<file path="src/rtl/alu_pkg.sv">
// Shared definitions for the bit-serial add/subtract controller.
//   state_e        : controller FSM encoding
//   OP_ADD/OP_SUB  : values of op_sub selecting the operation
package alu_pkg;

   typedef enum logic [1:0] {
      IDLE = 2'b00,
      RUN  = 2'b01,
      DONE = 2'b10
   } state_e;

   localparam logic OP_ADD = 1'b0;
   localparam logic OP_SUB = 1'b1;

endpackage

</file>
<file path="src/rtl/full_adder_bit.sv">
// Combinational 1-bit full adder built from two half adders and an OR gate.
//   a_i, b_i : operand bits
//   c_i      : carry in
//   s_o      : sum bit
//   c_o      : carry out (majority of the three inputs)
module full_adder_bit (
   input  logic a_i,
   input  logic b_i,
   input  logic c_i,
   output logic s_o,
   output logic c_o
);

   logic s1;
   logic c1;
   logic c2;

   half_adder u_ha0 (
      .a_i (a_i),
      .b_i (b_i),
      .s_o (s1),
      .c_o (c1)
   );

   half_adder u_ha1 (
      .a_i (s1),
      .b_i (c_i),
      .s_o (s_o),
      .c_o (c2)
   );

   // The two partial carries can never both be set, so OR equals majority.
   assign c_o = c1 | c2;

endmodule

</file>
<file path="src/rtl/half_adder.sv">
// Combinational half adder.
//   a_i, b_i : operand bits
//   s_o      : sum bit
//   c_o      : carry bit
module half_adder (
   input  logic a_i,
   input  logic b_i,
   output logic s_o,
   output logic c_o
);

   assign s_o = a_i ^ b_i;
   assign c_o = a_i & b_i;

endmodule

</file>
<file path="src/rtl/serial_adder_ctrl.sv">
// Bit-serial add/subtract controller. One full-adder cell is stepped over
// WIDTH cycles, LSB first, to build a WIDTH-bit result plus carry-out and
// signed overflow.
//
//   state | meaning
//   IDLE  | ready for operands (in_ready = 1)
//   RUN   | one result bit per cycle, counter tracks bit position
//   DONE  | result held on out_valid until out_ready
//
// Ports:
//   clk, rst_n          : clock, synchronous active-low reset
//   in_valid/in_ready   : operand handshake (op_sub, a, b)
//   out_valid/out_ready : result handshake (sum, c_out, ovf)
//   busy                : high in RUN or DONE
module serial_adder_ctrl
   import alu_pkg::*;
#(
   parameter int WIDTH = 32,
   parameter int CNT_W = $clog2(WIDTH)
) (
   input  logic             clk,
   input  logic             rst_n,
   input  logic             in_valid,
   output logic             in_ready,
   input  logic             op_sub,
   input  logic [WIDTH-1:0] a,
   input  logic [WIDTH-1:0] b,
   output logic             out_valid,
   input  logic             out_ready,
   output logic [WIDTH-1:0] sum,
   output logic             c_out,
   output logic             ovf,
   output logic             busy
);

   localparam logic [CNT_W-1:0] LAST_BIT = CNT_W'(WIDTH - 1);

   state_e           state_q;
   logic [WIDTH-1:0] a_q;
   logic [WIDTH-1:0] b_q;
   logic [WIDTH-1:0] sum_q;
   logic [CNT_W-1:0] cnt_q;
   logic             carry_q;
   logic             c_out_q;
   logic             ovf_q;
   logic             in_ready_q;
   logic             out_valid_q;
   logic             busy_q;

   logic             fa_s;
   logic             fa_c;

   full_adder_bit u_fa (
      .a_i (a_q[0]),
      .b_i (b_q[0]),
      .c_i (carry_q),
      .s_o (fa_s),
      .c_o (fa_c)
   );

   always_ff @(posedge clk) begin
      if (!rst_n) begin
         state_q     <= IDLE;
         a_q         <= '0;
         b_q         <= '0;
         sum_q       <= '0;
         cnt_q       <= '0;
         carry_q     <= 1'b0;
         c_out_q     <= 1'b0;
         ovf_q       <= 1'b0;
         in_ready_q  <= 1'b1;
         out_valid_q <= 1'b0;
         busy_q      <= 1'b0;
      end else begin
         case (state_q)
            IDLE: begin
               if (in_valid) begin
                  // Subtract is A + ~B + 1: invert B and seed the carry.
                  a_q        <= a;
                  b_q        <= (op_sub == OP_SUB) ? ~b : b;
                  carry_q    <= (op_sub == OP_SUB);
                  cnt_q      <= '0;
                  state_q    <= RUN;
                  in_ready_q <= 1'b0;
                  busy_q     <= 1'b1;
               end
            end
            RUN: begin
               sum_q   <= {fa_s, sum_q[WIDTH-1:1]};
               a_q     <= {1'b0, a_q[WIDTH-1:1]};
               b_q     <= {1'b0, b_q[WIDTH-1:1]};
               carry_q <= fa_c;
               if (cnt_q == LAST_BIT) begin
                  // carry_q is the carry entering the MSB here.
                  c_out_q     <= fa_c;
                  ovf_q       <= carry_q ^ fa_c;
                  state_q     <= DONE;
                  out_valid_q <= 1'b1;
               end else begin
                  cnt_q <= cnt_q + CNT_W'(1);
               end
            end
            DONE: begin
               if (out_ready) begin
                  state_q     <= IDLE;
                  out_valid_q <= 1'b0;
                  in_ready_q  <= 1'b1;
                  busy_q      <= 1'b0;
               end
            end
            default: begin
               state_q     <= IDLE;
               in_ready_q  <= 1'b1;
               out_valid_q <= 1'b0;
               busy_q      <= 1'b0;
            end
         endcase
      end
   end

   assign in_ready  = in_ready_q;
   assign out_valid = out_valid_q;
   assign busy      = busy_q;
   assign sum       = sum_q;
   assign c_out     = c_out_q;
   assign ovf       = ovf_q;

endmodule

</file>
<file path="config.mk">
export PLATFORM = asap7
export DESIGN_NAME = serial_adder_ctrl
export DESIGN_NICKNAME = d
export VERILOG_FILES = /design/src/rtl/alu_pkg.sv /design/src/rtl/full_adder_bit.sv /design/src/rtl/half_adder.sv /design/src/rtl/serial_adder_ctrl.sv
export SDC_FILE = /design/constraint.sdc
export NUM_CORES = 1
export LEC_CHECK = 0
export BUFFER_PORTS_ARGS = -buffer_cell BUFx2_ASAP7_75t_R
export CORE_ASPECT_RATIO = 0.75
export CORE_MARGIN = 1
export CORE_UTILIZATION = 40
export CORNER = TC
export CTS_BUF_LIST = BUFx4_ASAP7_75t_R
export DETAILED_ROUTE_END_ITERATION = 7
export PLACE_DENSITY = 0.66
export SLEW_MARGIN = 20
export SYNTH_ARGS = -nofsm -noshare
export SYNTH_HDL_FRONTEND = slang
export SYNTH_SLANG_ARGS = --single-unit
</file>
<file path="constraint.sdc">
# times in ps, capacitances in fF
create_clock -name clk -period 230 [get_ports clk]
set_clock_uncertainty 5 [all_clocks]
set_input_delay 34.5 -clock clk [delete_from_list [all_inputs] [get_ports clk]]
set_output_delay 34.5 -clock clk [all_outputs]
set_load 1 [all_outputs]
</file>
### After elaboration in Yosys (flattened, before gate mapping)

Index checks and enable logic that the tools add are counted.

| storage, ports and cells | value |
|---|---|
| register bits after elaboration | 109 |

| operators by class | value |
|---|---|
| $add $sub $neg | 1 |
| equal/unequal tests | 7 |
| mux-type cells | 22 |
| bitwise gates (word level) | 9 |
| reductions and logical operators | 8 |

Operators with widths:

| kind | number |
|---|---|
| $pmux 32 s2 | 2 |
| $mux 32 | 3 |
| $not 32->32 | 1 |
| $reduce_and 3->1 | 4 |
| $mux 5 | 2 |
| $pmux 5 s2 | 1 |
| $pmux 1 s3 | 3 |
| $ne 2x2->1 const B | 4 |
| $mux 1 | 6 |
| $mux 2 | 3 |
| $pmux 2 s3 | 1 |
| $add 5x1->5 const B | 1 |
| $eq 5x5->1 const B | 1 |
| $reduce_and 2->1 | 2 |
| $xor 1x1->1 | 3 |
| $and 1x1->1 | 2 |
| $eq 2x1->1 const B | 1 |
| $eq 2x2->1 const B | 1 |
| $logic_not 2->1 | 1 |
| $not 1->1 | 2 |
| $pmux 1 s2 | 1 |
| $reduce_bool 2->1 | 1 |
| $or 1x1->1 | 1 |

### Depth between registers and ports, before layout

Gate-level depths: netlist of the first run.

| depth | value |
|---|---|
| word-level depth | 4 |
| mapped depth | 6 |
| depth with buffers taken out | 6 |

### Hierarchy

From an unflattened synthesis of the first run, not the netlist that was laid out.

| second synthesis, totals | value |
|---|---|
| cell total of the unflattened synthesis | 610 |
| area, all modules | 79.563 µm² |

By module, submodules not included:

| module | times used | cells an instance | area an instance (µm²) |
|---|---|---|---|
| serial_adder_ctrl | 1 | 605 | 78.863 |
| half_adder | 2 | 2 | 0.262 |
| full_adder_bit | 1 | 1 | 0.175 |

### Least setup slack after synthesis of the first run

Ideal clock, no wire load.

| path | value |
|---|---|
| path type | register to register |
| start | register state_q[0] |
| end | register a_q[10] |
| arrival time | 212.9 ps |
| required time | 204.9 ps |
| slack | -8.0 ps |
| stages on the path, launching flop included | 7 |
| buffers on the path | 3 |
| clock period less this slack | 238.0 ps |
| cell sequence | DFFHQNx1 > INVx2 > BUFx6f > OAI21x1 > BUFx6f > BUFx6f > OA211x2 |

| between the ends | value |
|---|---|
| cells in the longest elaborated chain, start to end | 3 |
| elaborated cells on any way between the ends | 6 |
| those cells by class | eq/ne: 2; mux: 1; reduce/logical: 3 |

RTL lines:

| item | RTL line | RTL |
|---|---|---|
| from (decl) | serial_adder_ctrl.sv:38 | `state_e state_q;` |
| from (signal assigned) | serial_adder_ctrl.sv:63 | `state_q <= IDLE;` |
| from (signal assigned) | serial_adder_ctrl.sv:83 | `state_q <= RUN;` |
| from (signal assigned) | serial_adder_ctrl.sv:97 | `state_q <= DONE;` |
| $eq 2x1->1 or $logic_not 2->1 (tied branches) | serial_adder_ctrl.sv:75 | `case (state_q)` |
| $reduce_bool 2->1 (no source line) or $ne 2x2->1 (tied branches) | - |  |
| $reduce_and 2->1 (no source line) | - |  |
| to (signal assigned) | serial_adder_ctrl.sv:90 | `a_q <= {1'b0, a_q[WIDTH-1:1]};` |
| to (decl) | serial_adder_ctrl.sv:39 | `logic [WIDTH-1:0] a_q;` |

Parallel ways exist; a longest one is shown, timed or not.
A chain may end at the register's enable or synchronous reset.

### Worst setup path after layout of the first run

| path | value |
|---|---|
| start | register state_q[0] |
| end | register a_q[9] |

The elaborated chain is that of the path after synthesis.

==> results of run 1 <==
[area by class of cell]
type | instances | area share
repair buffers | 145 | 0.141
clock inverters | 6 | 0.00654
inverters | 111 | 0.0566
well taps | 88 | 0.0281
clock buffers | 10 | 0.0112
flip-flops and latches | 109 | 0.348
multi-input cells | 328 | 0.409
[sequential cells by signal (all words and copies together), names as in the netlist]
signal,cells
state_q,2
b_q,32
cnt_q,5
sum,32
out_valid,1
c_out,1
in_ready,1
carry_q,1
ovf,1
busy,1
a_q,32
[cells by family after synthesis]
kind of cell,synth area share
xor+xnor,0.0691
fa+ha+maj,0.00259
flops,0.403
buf+inv,0.130
simple gates,0.101
compound gates,0.295
[per-stage QoR]
stage               hold slack (ps)  power (µW)  setup TNS (ps)  setup slack, ps  utilization
finish                         5.14        1240               0             1.70        0.477
global route                  0.492        1280           -59.2            -6.43        0.477
CTS                            1.25        1240           -1.34           -0.595        0.467
detailed placement             61.4         957            -158            -5.59        0.455
global placement               62.0         953           -16.9            -3.36        0.455
floorplan                      42.7         903            -228            -7.38            -
[worst paths after layout]
path | from | endpoint | slack [ps] | cells after the start
hold reg to reg | in_ready$_SDFFE_PN1P_ | in_ready$_SDFFE_PN1P_ | 62 | 2
setup reg to reg | state_q[0]$_SDFFE_PN0P_ | a_q[9]$_SDFFE_PN0P_ | 2 | 5
setup / recovery | state_q[0]$_SDFFE_PN0P_ | a_q[9]$_SDFFE_PN0P_ | 2 | 5
hold / removal | out_ready | state_q[1]$_SDFFE_PN0P_ | 5 | 4
[where the power goes]
group | internal, µW | leakage (µW) | total [µW] | switching, µW
clock network | 94.8 | 0.00194 | 295 | 200
logic | 167 | 0.0519 | 299 | 133
registers | 623 | 0.0247 | 647 | 24.6
total | 884 | 0.0785 | 1240 | 357
[critical path, delay by kind of cell (launching register included)]
family,cells,cell delay (ps)
buf+inv,2,52
compound gates,2,42
simple gates,1,34
flops,1,65
[layout by cell type (no fill, tap or decap), types with 21 or more instances in the layout]
master,n
AO21x1,66
NAND2x1,32
DFFHQNx1,108
AO22x1,32
AO221x1,31
INVx1,90
INVx2,21
BUFx2,107
XNOR2x2,31
OA211x2,66
AND3x1,34
[layer usage]
metal,GRT usage,vias to the layer above,part of all wire
M1,-,2266,-
M2,0.176,3026,0.42
M3,0.137,367,0.44
M4,0.0281,59,0.11
M5,0.0183,0,0.030
M6,0,0,0
M7,0,-,0
[timing repair]
item	in CTS	in global routing
resized for setup	5	19
endpoints found under the setup margin	87	50
pin swaps	0	2
hold buffers	2	0
endpoints found under the hold margin	3	0
cloned	0	5
setup buffers	2	3
==> summary.md, run 1 <==
| Metric | Value |
|---|---|
| Status | finished, final reports clean |
| Ys Warns | 1 |
| CP required | 281 ps |
| Die ar. | between 200 and 300 µm² |
| Post-Route WL | between 1500 and 2000 µm |
| Hold Fails Final Rpt | 0 |
| Share of layout cells above drive strength 1 | 0.420 |
| Multi-input gate area | 37.3 µm² |
| Largest stage delay on the critical path | around 65 ps |
| Vias | approximately 5,700 |
| Vias in the first global route | approximately 5,500 |
| Final number of setup-violating endpoints | 0 |
| Worst slew margin | 0.715 |
| Top post-synthesis cells by area | DFFHQNx1 40%, OA211x2 9.8%, AO21x1 7.3% |
| Average cell area after synthesis | roughly 0.13 µm² |
| Residual DRC | 0 |
| Area growth, synth to finish | 15.8% |
| Critical path class | flop to flop |
| Netlist cell types | 29 |
| Post-route ant nets | 0 |
| Finished Layout Cells | about 800 |
| Number of top-level pins | around 110 |
| Final Critical Period | between 200 and 250 ps |
| Cells after DPL | 769 |
| CTS Buf Count | 9 |
| Post-route design area | 91.4 µm² |
| Post-synth top area cell | DFFHQNx1 |
| CP Capture Type | flop |
| Post-route M2 wirelength | about 660 µm |
| Max clock buf depth | 2 |
| Filler cells | between 900 and 1,000 |
| Pre-antenna DRT Iters | 4 |
| Clk sinks | roughly 110 |
| Grt ovf | 0 |
| CP Cell Sequence | INVx3 -> BUFx12f -> AND3x1 -> AO21x1 -> OA211x2 |
| GP Congestion | about 0.53 |
| CTS tree | done |
| Hold Path Class | input pin to flop |
| Clock-pin slew on the worst setup and hold paths | about 32 ps |
| Total GRT Usage | 0.0736 |
| Worst-Margin Slew | a little over 90 ps |
| FMAX | ~4400 MHz |
| Clock Latency Late Sink | roughly 68 ps |
| HPWL Detailed | approximately 1000 µm |
| Asr flop ratio synth | 0 |
| Routed WL per cell | between 1.5 and 2 µm |
| First-pass GRT wire length | about 2500 µm |
| Max-slew violations | 0 |
| DR iter-0 viols | 151 |
| Die W | about 18 µm |
| Initial Utilization | 0.412 |
| Chip height | ~14 µm |
| Leak | between 0.07 and 0.08 µW |
| Layout Nets | slightly below 800 |
| Cell Rows | 44 |
| Vias per cell | slightly above 7 |
| Power Dens Cells | approximately 14,000 mW/mm² |
| Count leader, synth | DFFHQNx1 |
| Synthesized area | between 70 and 80 µm² |
| Largest net degree at the start of global routing | 73 |
| Commonest cells in the netlist | 109 x DFFHQNx1, 90 x INVx1, 66 x AO21x1, 66 x OA211x2, 39 x BUFx2 |
| Root buffer cell | BUFx4 |
| Post-DP Area | roughly 87 µm² |
| Slowest-stage cell, CP | DFFHQNx1 |
| Register area | around 32 µm² |
| Critical Path Fanout Max | 40 |
| Ant diodes | 0 |
| Core ar. | 192 µm² |
| M3 Wirelength | around 700 µm |
| H-tree depth | 3 |
| Max_cap viols | 0 |
| IO buf count | around 110 |
| Post-Syn Instances | slightly above 600 |
| Final period utilization | 0.993 |
| Post-synthesis register bit count | 109 |
| WL M4 | roughly 180 µm |
| Seq/Total Area, Yosys | 0.403 |
| Most used DFF post-synth | DFFHQNx1 |
| Top cell type's share of synthesized area | 0.403 |
| Peak supply drop | about 0.0058 V |
| Syn Nets | around 680 |
| Setup crit start kind | flop |
| Worst Path Arrival | 280 ps |
Note: power is estimated with default switching activity, not from simulation.
==> run 2: changes to the inputs <==
- PLACE_DENSITY: 0.66 -> 0.64
- clock period: 230 -> 294 ps (I/O delays scaled with it)
==> run 2 against run 1 <==
  * Routed wire length decreased by 4.8%
  * Critical path depth unchanged
  * Global-route usage decreased by 0.11 points
  * First-iteration DRC count increased by 5.3%
==> summary.md, run 2 (synthesis results as in run 1) <==
| Metric | Value |
|---|---|
| Status | finished, final reports clean |
| Post-route design area | 87.6 µm² (-4.2%) |
| Layout Nets | 745 (-3.7%) |
| R2R depth | 5 (unchanged) |
| Residual DRC | 0 (unchanged) |
| Ant diodes | 0 (unchanged) |
| Setup Fix Bufs, Post-CTS | 0 (-2) |
| Chip height | 14.2 µm (unchanged) |
| Die ar. | 258 µm² (unchanged) |
| Vias | 5,507 (-3.7%) |
| CP Capture Type | flop |
| Number of top-level pins | 106 (unchanged) |
| Worst slew margin | 0.553 (-0.162) |
| Routed WL per cell | 1.95 µm (-1.2%) |
| Max-slew violations | 0 (unchanged) |
| CTS tree | done |
| Leak | 0.0704 µW (-10%) |
| Worst Path Arrival | 323 ps (+43 ps) |
| CTS Buf Count | 9 (unchanged) |
| Clock-pin slew on the worst setup and hold paths | 32 ps (about the same) |
| First-pass GRT wire length | 2430 µm (-2.9%) |
| Hold Path Sink | a_q[31]$_SDFFE_PN0P_ |
| Area growth, synth to finish | 10.9% |
| Endpoint of the worst register-to-register path | cnt_q[2]$_SDFFE_PN0P_ |
| Post-Route WL | 1500 µm (-4.8%) |
| Vias per cell | 7.17 (about the same) |
| Pre-antenna DRT Iters | 4 (unchanged) |
| Power Dens Cells | 10,900 mW/mm² (-20%) |
| Filler cells | 966 (+0.52%) |
| Critical Path Fanout Max | 72 (+80%) |
| Clock Latency Late Sink | 69 ps (about the same) |
| RSZ-0062 raised after global routing | no |
| Post-DP Area | 85.4 µm² (-2.1%) |
| Hold_sp | a[31] |
| Worst-Margin Slew | 143 ps (+51.8 ps) |
| GP Congestion | 0.531 (+0.17%) |
| GR Util M2 | 0.175 (-0.00108) |
| Peak supply drop | 0.00430 V (-25%) |
| Setup ws final | 24.4 ps (+22.7 ps) |
| Final period utilization | 0.917 (-0.0755) |
| Gr busiest metal | M2 |
| Final number of setup-violating endpoints | 0 (unchanged) |
| DP Worst Slack | 39.2 ps (+44.8 ps) |
| Cell Rows | 44 (unchanged) |
| Post-route ant nets | 0 (unchanged) |
| Vias in the first global route | 5,091 (-7.1%) |
| Largest net degree at the start of global routing | 98 (+34%) |
| Max clock buf depth | 2 (unchanged) |
| DR iter-0 viols | 159 (+5.3%) |
| PnR Total Power | 957 µW (-23%) |
| Hold Path Class | input pin to flop |
| Reg2reg setup slack | 24 ps (+23 ps) |
| HPWL Detailed | 964 µm (-5.8%) |
| Most frequent cells in the layout | 108 x DFFHQNx1, 106 x BUFx2, 90 x INVx1, 66 x AO21x1, 66 x OA211x2 |
| Register area | 31.8 µm² (unchanged) |
| Initial Utilization | 0.412 (unchanged) |
| Grt ovf | 0 (unchanged) |
| Most common cell after layout, fill and taps aside | DFFHQNx1 |
| M4 Use GR | 0.0344 (+0.00630) |
| Setup crit start kind | flop |
| IO buf count | 105 (unchanged) |
| Root buffer cell | BUFx4 |
| Post-layout util | 0.456 (-0.0201) |
| Total GRT Usage | 0.0725 (-0.00112) |
| Hold Fails Final Rpt | 0 (unchanged) |
| Clk sinks | 109 (unchanged) |
| Setup TNS | 0 ps (unchanged) |
| Core ar. | 192 µm² (unchanged) |
| Worst hold path cell count | 3 (-1) |
| Max_cap viols | 0 (unchanged) |
| Die W | 18.2 µm (unchanged) |
| Final Critical Period | 270 ps (+41.3 ps) |
| Routing usage on M3 | 0.126 (-0.0108) |
| Critical path class | flop to flop |
| FMAX | 3710 MHz (-15%) |
| H-tree depth | 3 (unchanged) |
| CP required | 347 ps (+66 ps) |
| Share of layout cells above drive strength 1 | 0.385 (-0.0350) |
| Multi-input gate area | 36.9 µm² (-1.1%) |
| Reg2Reg Launch Point | state_q[0]$_SDFFE_PN0P_ |
-- run 2: cell count changes in the layout (fill, tap and decap cells not counted), moves of 3 or more --
cell,change
BUFx6f,-6
NAND2x2,-6
BUFx12f,-3
BUFx4f,-5
NAND2x1,+6
BUFx3,-12
-- run 2: what timing repair did --
| action | in CTS | in global routing |
|---|---|---|
| hold endpoints to repair | 1 | 0 |
| gates resized for setup | 0 | 0 |
| hold buffers | 1 | 0 |
| endpoints found under the setup margin | 0 | 0 |
-- run 2: worst max path at each step --
stage | startpoint | to | slack [ps] | cells past startpoint
2_1_floorplan | state_q[0]$_SDFFE_PN0P_ | a_q[10]$_SDFFE_PN0P_ | 56 | 6
3_5_place_dp | state_q[0]$_SDFFE_PN0P_ | cnt_q[2]$_SDFFE_PN0P_ | 39 | 5
4_1_cts | state_q[0]$_SDFFE_PN0P_ | cnt_q[2]$_SDFFE_PN0P_ | 39 | 5
3_3_place_gp | state_q[0]$_SDFFE_PN0P_ | cnt_q[2]$_SDFFE_PN0P_ | 44 | 5
5_1_grt | state_q[0]$_SDFFE_PN0P_ | cnt_q[2]$_SDFFE_PN0P_ | 30 | 5
6_report | state_q[0]$_SDFFE_PN0P_ | cnt_q[2]$_SDFFE_PN0P_ | 24 | 5
-- run 2: metrics by stage --
| step | hold slack, ps | instances |
|---|---|---|
| after detailed placement | 55.8 | 751 |
| after CTS | 5.42 | 768 |
| final | 7.38 | 768 |
| after global placement | 55.6 | 751 |
| after floorplan | 52.3 | 606 |
| after global routing | 1.36 | 768 |
-- run 2: final cells by class --
type / instances / share of cell area
repair buffers: 116 / 0.104
flip-flops and latches: 109 / 0.363
clock inverters: 7 / 0.0128
clock buffers: 9 / 0.0105
multi-input cells: 328 / 0.422
well taps: 88 / 0.0293
inverters: 111 / 0.0590
-- run 2: power by group --
part           total, µW  switching, µW  leakage, µW  internal (µW)
Combinational        217           97.9       0.0438            119
Clock                233            163      0.00193           70.5
Sequential           506           19.3       0.0247            487
Total                957            280       0.0704            677
-- run 2: worst max-delay path, stage by stage (launching register included) --
cell      delay, ps
DFFHQNx1         71
INVx2            24
BUFx10           35
AND5x1           59
XOR2x2           31
NOR2x1           10
-- run 2: routing by layer --
metal	share of wire	vias up	routed length (µm)
M1	-	2208	-
M6	0	0	0
M3	0.44	343	654
M2	0.41	2894	617
M4	0.12	62	173
M7	0	-	0
M5	0.037	0	55
==> run 3: changes to the inputs <==
- CORE_UTILIZATION: 40 -> 57
- CTS_BUF_LIST: BUFx4_ASAP7_75t_R -> not set
- PLACE_DENSITY: 0.64 -> 0.84
- RECOVER_POWER: not set -> 25
==> run 3 against run 2 <==
  * Clock-buffer cell count up 4
  * Core utilization rose by 19 points
  * Final cell count down 1.6%
  * Global-route usage is 1.8 points higher
  * Sequential power about the same
  * Die area down 26%
  * Register-to-register slack improved by 18 ps
  * Highest routed layer unchanged
==> summary.md, run 3 (synthesis results as in run 1) <==
| Metric | Value |
|---|---|
| Status | finished, final reports clean |
| Most common cell after layout, fill and taps aside | DFFHQNx1 |
| Max clock buf depth | 2 (unchanged) |
| Post-route design area | 87.7 µm² (+0.18%) |
| HPWL Detailed | 926 µm (-3.9%) |
| Residual DRC | 0 (unchanged) |
| GP Congestion | 0.545 (+2.8%) |
| RSZ-0062 raised after global routing | no |
| Endpoint of the worst register-to-register path | carry_q$_SDFFE_PN0P_ |
| Vias | 5,584 (+1.4%) |
| Leak | 0.0715 µW (+1.6%) |
| Combinational share of power | 0.212 (-0.015) |
| Sequential share of power | 0.495 (-0.034) |
| Hold Path Sink | a_q[31]$_SDFFE_PN0P_ |
| CTS Buf Count | 9 (unchanged) |
| Total GRT Usage | 0.0906 (+0.0181) |
| Filler cells | 705 (-27%) |
| Post-route M2 wirelength | 550 µm (-11%) |
| Grt ovf | 0 (unchanged) |
| Vias per cell | 7.39 (+3.0%) |
| Power Dens Cells | 11,700 mW/mm² (+6.8%) |
| IO buf count | 105 (unchanged) |
| Switching Power | 270 µW (-3.4%) |
| Die W | 15.6 µm (-14%) |
| Share of layout cells above drive strength 1 | 0.387 (+0.00180) |
| Root buffer cell | BUFx4 |
| Setup crit start kind | flop |
| Worst-Margin Slew | 103 ps (-40.0 ps) |
| Resized Gates After CTS | 0 (unchanged) |
| Number of top-level pins | 106 (unchanged) |
| Final Critical Period | 252 ps (-17.6 ps) |
| Critical path class | flop to flop |
| R2R depth | 5 (unchanged) |
| M3 Wirelength | 639 µm (-2.3%) |
| Routed WL per cell | 1.90 µm (-2.8%) |
| Ant diodes | 0 (unchanged) |
| Switching share of total power | 0.264 (-0.0284) |
| DR iter-0 viols | 274 (+72%) |
| Internal power | 754 µW (+11%) |
| Worst Path Arrival | 303 ps (-19 ps) |
| Vias in the first global route | 5,259 (+3.3%) |
| WL M4 | 180 µm (+4.0%) |
| Post-route ant nets | 0 (unchanged) |
| Reg2Reg Launch Point | state_q[0]$_SDFFE_PN0P_ |
| Pre-antenna DRT Iters | 4 (unchanged) |
| CTS tree | done |
| Post-Route WL | 1440 µm (-4.3%) |
| Die ar. | 190 µm² (-26%) |
| Hold Fails Final Rpt | 0 (unchanged) |
| Clk sinks | 109 (unchanged) |
| Clock Latency Late Sink | 68 ps (-2 ps) |
| FMAX | 3970 MHz (+7.0%) |
| Post-DP Area | 85.0 µm² (-0.48%) |
| Hold Slack | 9.38 ps (+2.00 ps) |
| Initial Utilization | 0.583 (+0.171) |
| H-tree depth | 3 (unchanged) |
| Max-slew violations | 0 (unchanged) |
| Clock-pin slew on the worst setup and hold paths | 31 ps (about the same) |
| Layout Nets | 747 (+0.27%) |
| Worst hold path cell count | 3 (unchanged) |
| Hold_sp | a[31] |
| Largest net degree at the start of global routing | 73 (-26%) |
| Core ar. | 135 µm² (-29%) |
| CP required | 345 ps (-2 ps) |
| Final period utilization | 0.857 (-0.0599) |
| Hold Path Class | input pin to flop |
| Post-layout util | 0.648 (+0.191) |
| Clk pwr share | 0.294 (+0.050) |
| Critical Path Fanout Max | 31 (-57%) |
| Most frequent cells in the layout | 108 x DFFHQNx1, 107 x BUFx2, 90 x INVx1, 66 x AO21x1, 66 x OA211x2 |
| PnR Total Power | 1020 µW (+7.0%) |
| Final number of setup-violating endpoints | 0 (unchanged) |
| CP Capture Type | flop |
| Max_cap viols | 0 (unchanged) |
| Peak supply drop | 0.00400 V (-7.0%) |
| Cell Rows | 37 (-16%) |
| First-pass GRT wire length | 2330 µm (-4.1%) |
| Worst slew margin | 0.678 (+0.125) |
| Chip height | 12.2 µm (-14%) |
| Area growth, synth to finish | 11.1% |
| Setup TNS | 0 ps (unchanged) |
| Reg2reg setup slack | 42 ps (+18 ps) |
[run 3: cell types whose count changed in the layout (fill, tap and decap cells not counted), sizes merged]
cell / change
BUF: +6
CKINVDC: -1
INV: -3
[run 3: worst max path at each step]
stage	to	cells after the start	from	slack, ps
6_report	carry_q$_SDFFE_PN0P_	5	state_q[0]$_SDFFE_PN0P_	42
5_1_grt	carry_q$_SDFFE_PN0P_	5	state_q[0]$_SDFFE_PN0P_	32
4_1_cts	carry_q$_SDFFE_PN0P_	5	state_q[0]$_SDFFE_PN0P_	41
3_5_place_dp	carry_q$_SDFFE_PN0P_	5	state_q[0]$_SDFFE_PN0P_	42
3_3_place_gp	carry_q$_SDFFE_PN0P_	5	state_q[0]$_SDFFE_PN0P_	46
2_1_floorplan	a_q[10]$_SDFFE_PN0P_	6	state_q[0]$_SDFFE_PN0P_	56
[run 3: power by group through the flow]
stage	sequential, µW	combinational (µW)	clock, µW
detailed placement	525	216	0
floorplan	522	184	0
global placement	525	212	0
global route	509	229	314
CTS	507	217	304
finish	507	217	301
[run 3: worst max-delay path, stage by stage (launching register included)]
cell and delay, ps:
DFFHQNx1 71, INVx2 23, OAI21x1 26, BUFx3 54, AO22x1 40, AND2x2 20
[run 3: area by class of cell]
class                           count  area [µm²]  share of cell area
Multi-Input combinational cell    328        36.9               0.421
Sequential cell                   109        31.8               0.363
Timing Repair Buffer              118        9.07               0.103
Inverter                          111        5.16              0.0588
Tap cell                           74        2.16              0.0246
Clock buffer                       13        2.07              0.0236
Clock inverter                      3       0.539             0.00615
[run 3: what timing repair did]
action / in CTS / in global routing
setup buffers: 0 / 0
hold endpoints to repair: 1 / 0
hold buffers: 1 / 0
[run 3: per-stage QoR]
stage	cells	setup WS (ps)
final	756	42.0
after global routing	756	31.8
after CTS	756	40.8
after detailed placement	739	41.8
after global placement	739	46.0
after floorplan	606	56.0
[run 3: layer usage]
layer / vias up / share of wire / global-route usage
M1: 2212 / - / -
M2: 2876 / 0.38 / 0.220
M3: 434 / 0.44 / 0.165
M4: 62 / 0.13 / 0.0342
M5: 0 / 0.045 / 0.0271
M6: 0 / 0 / 0
M7: - / 0 / 0
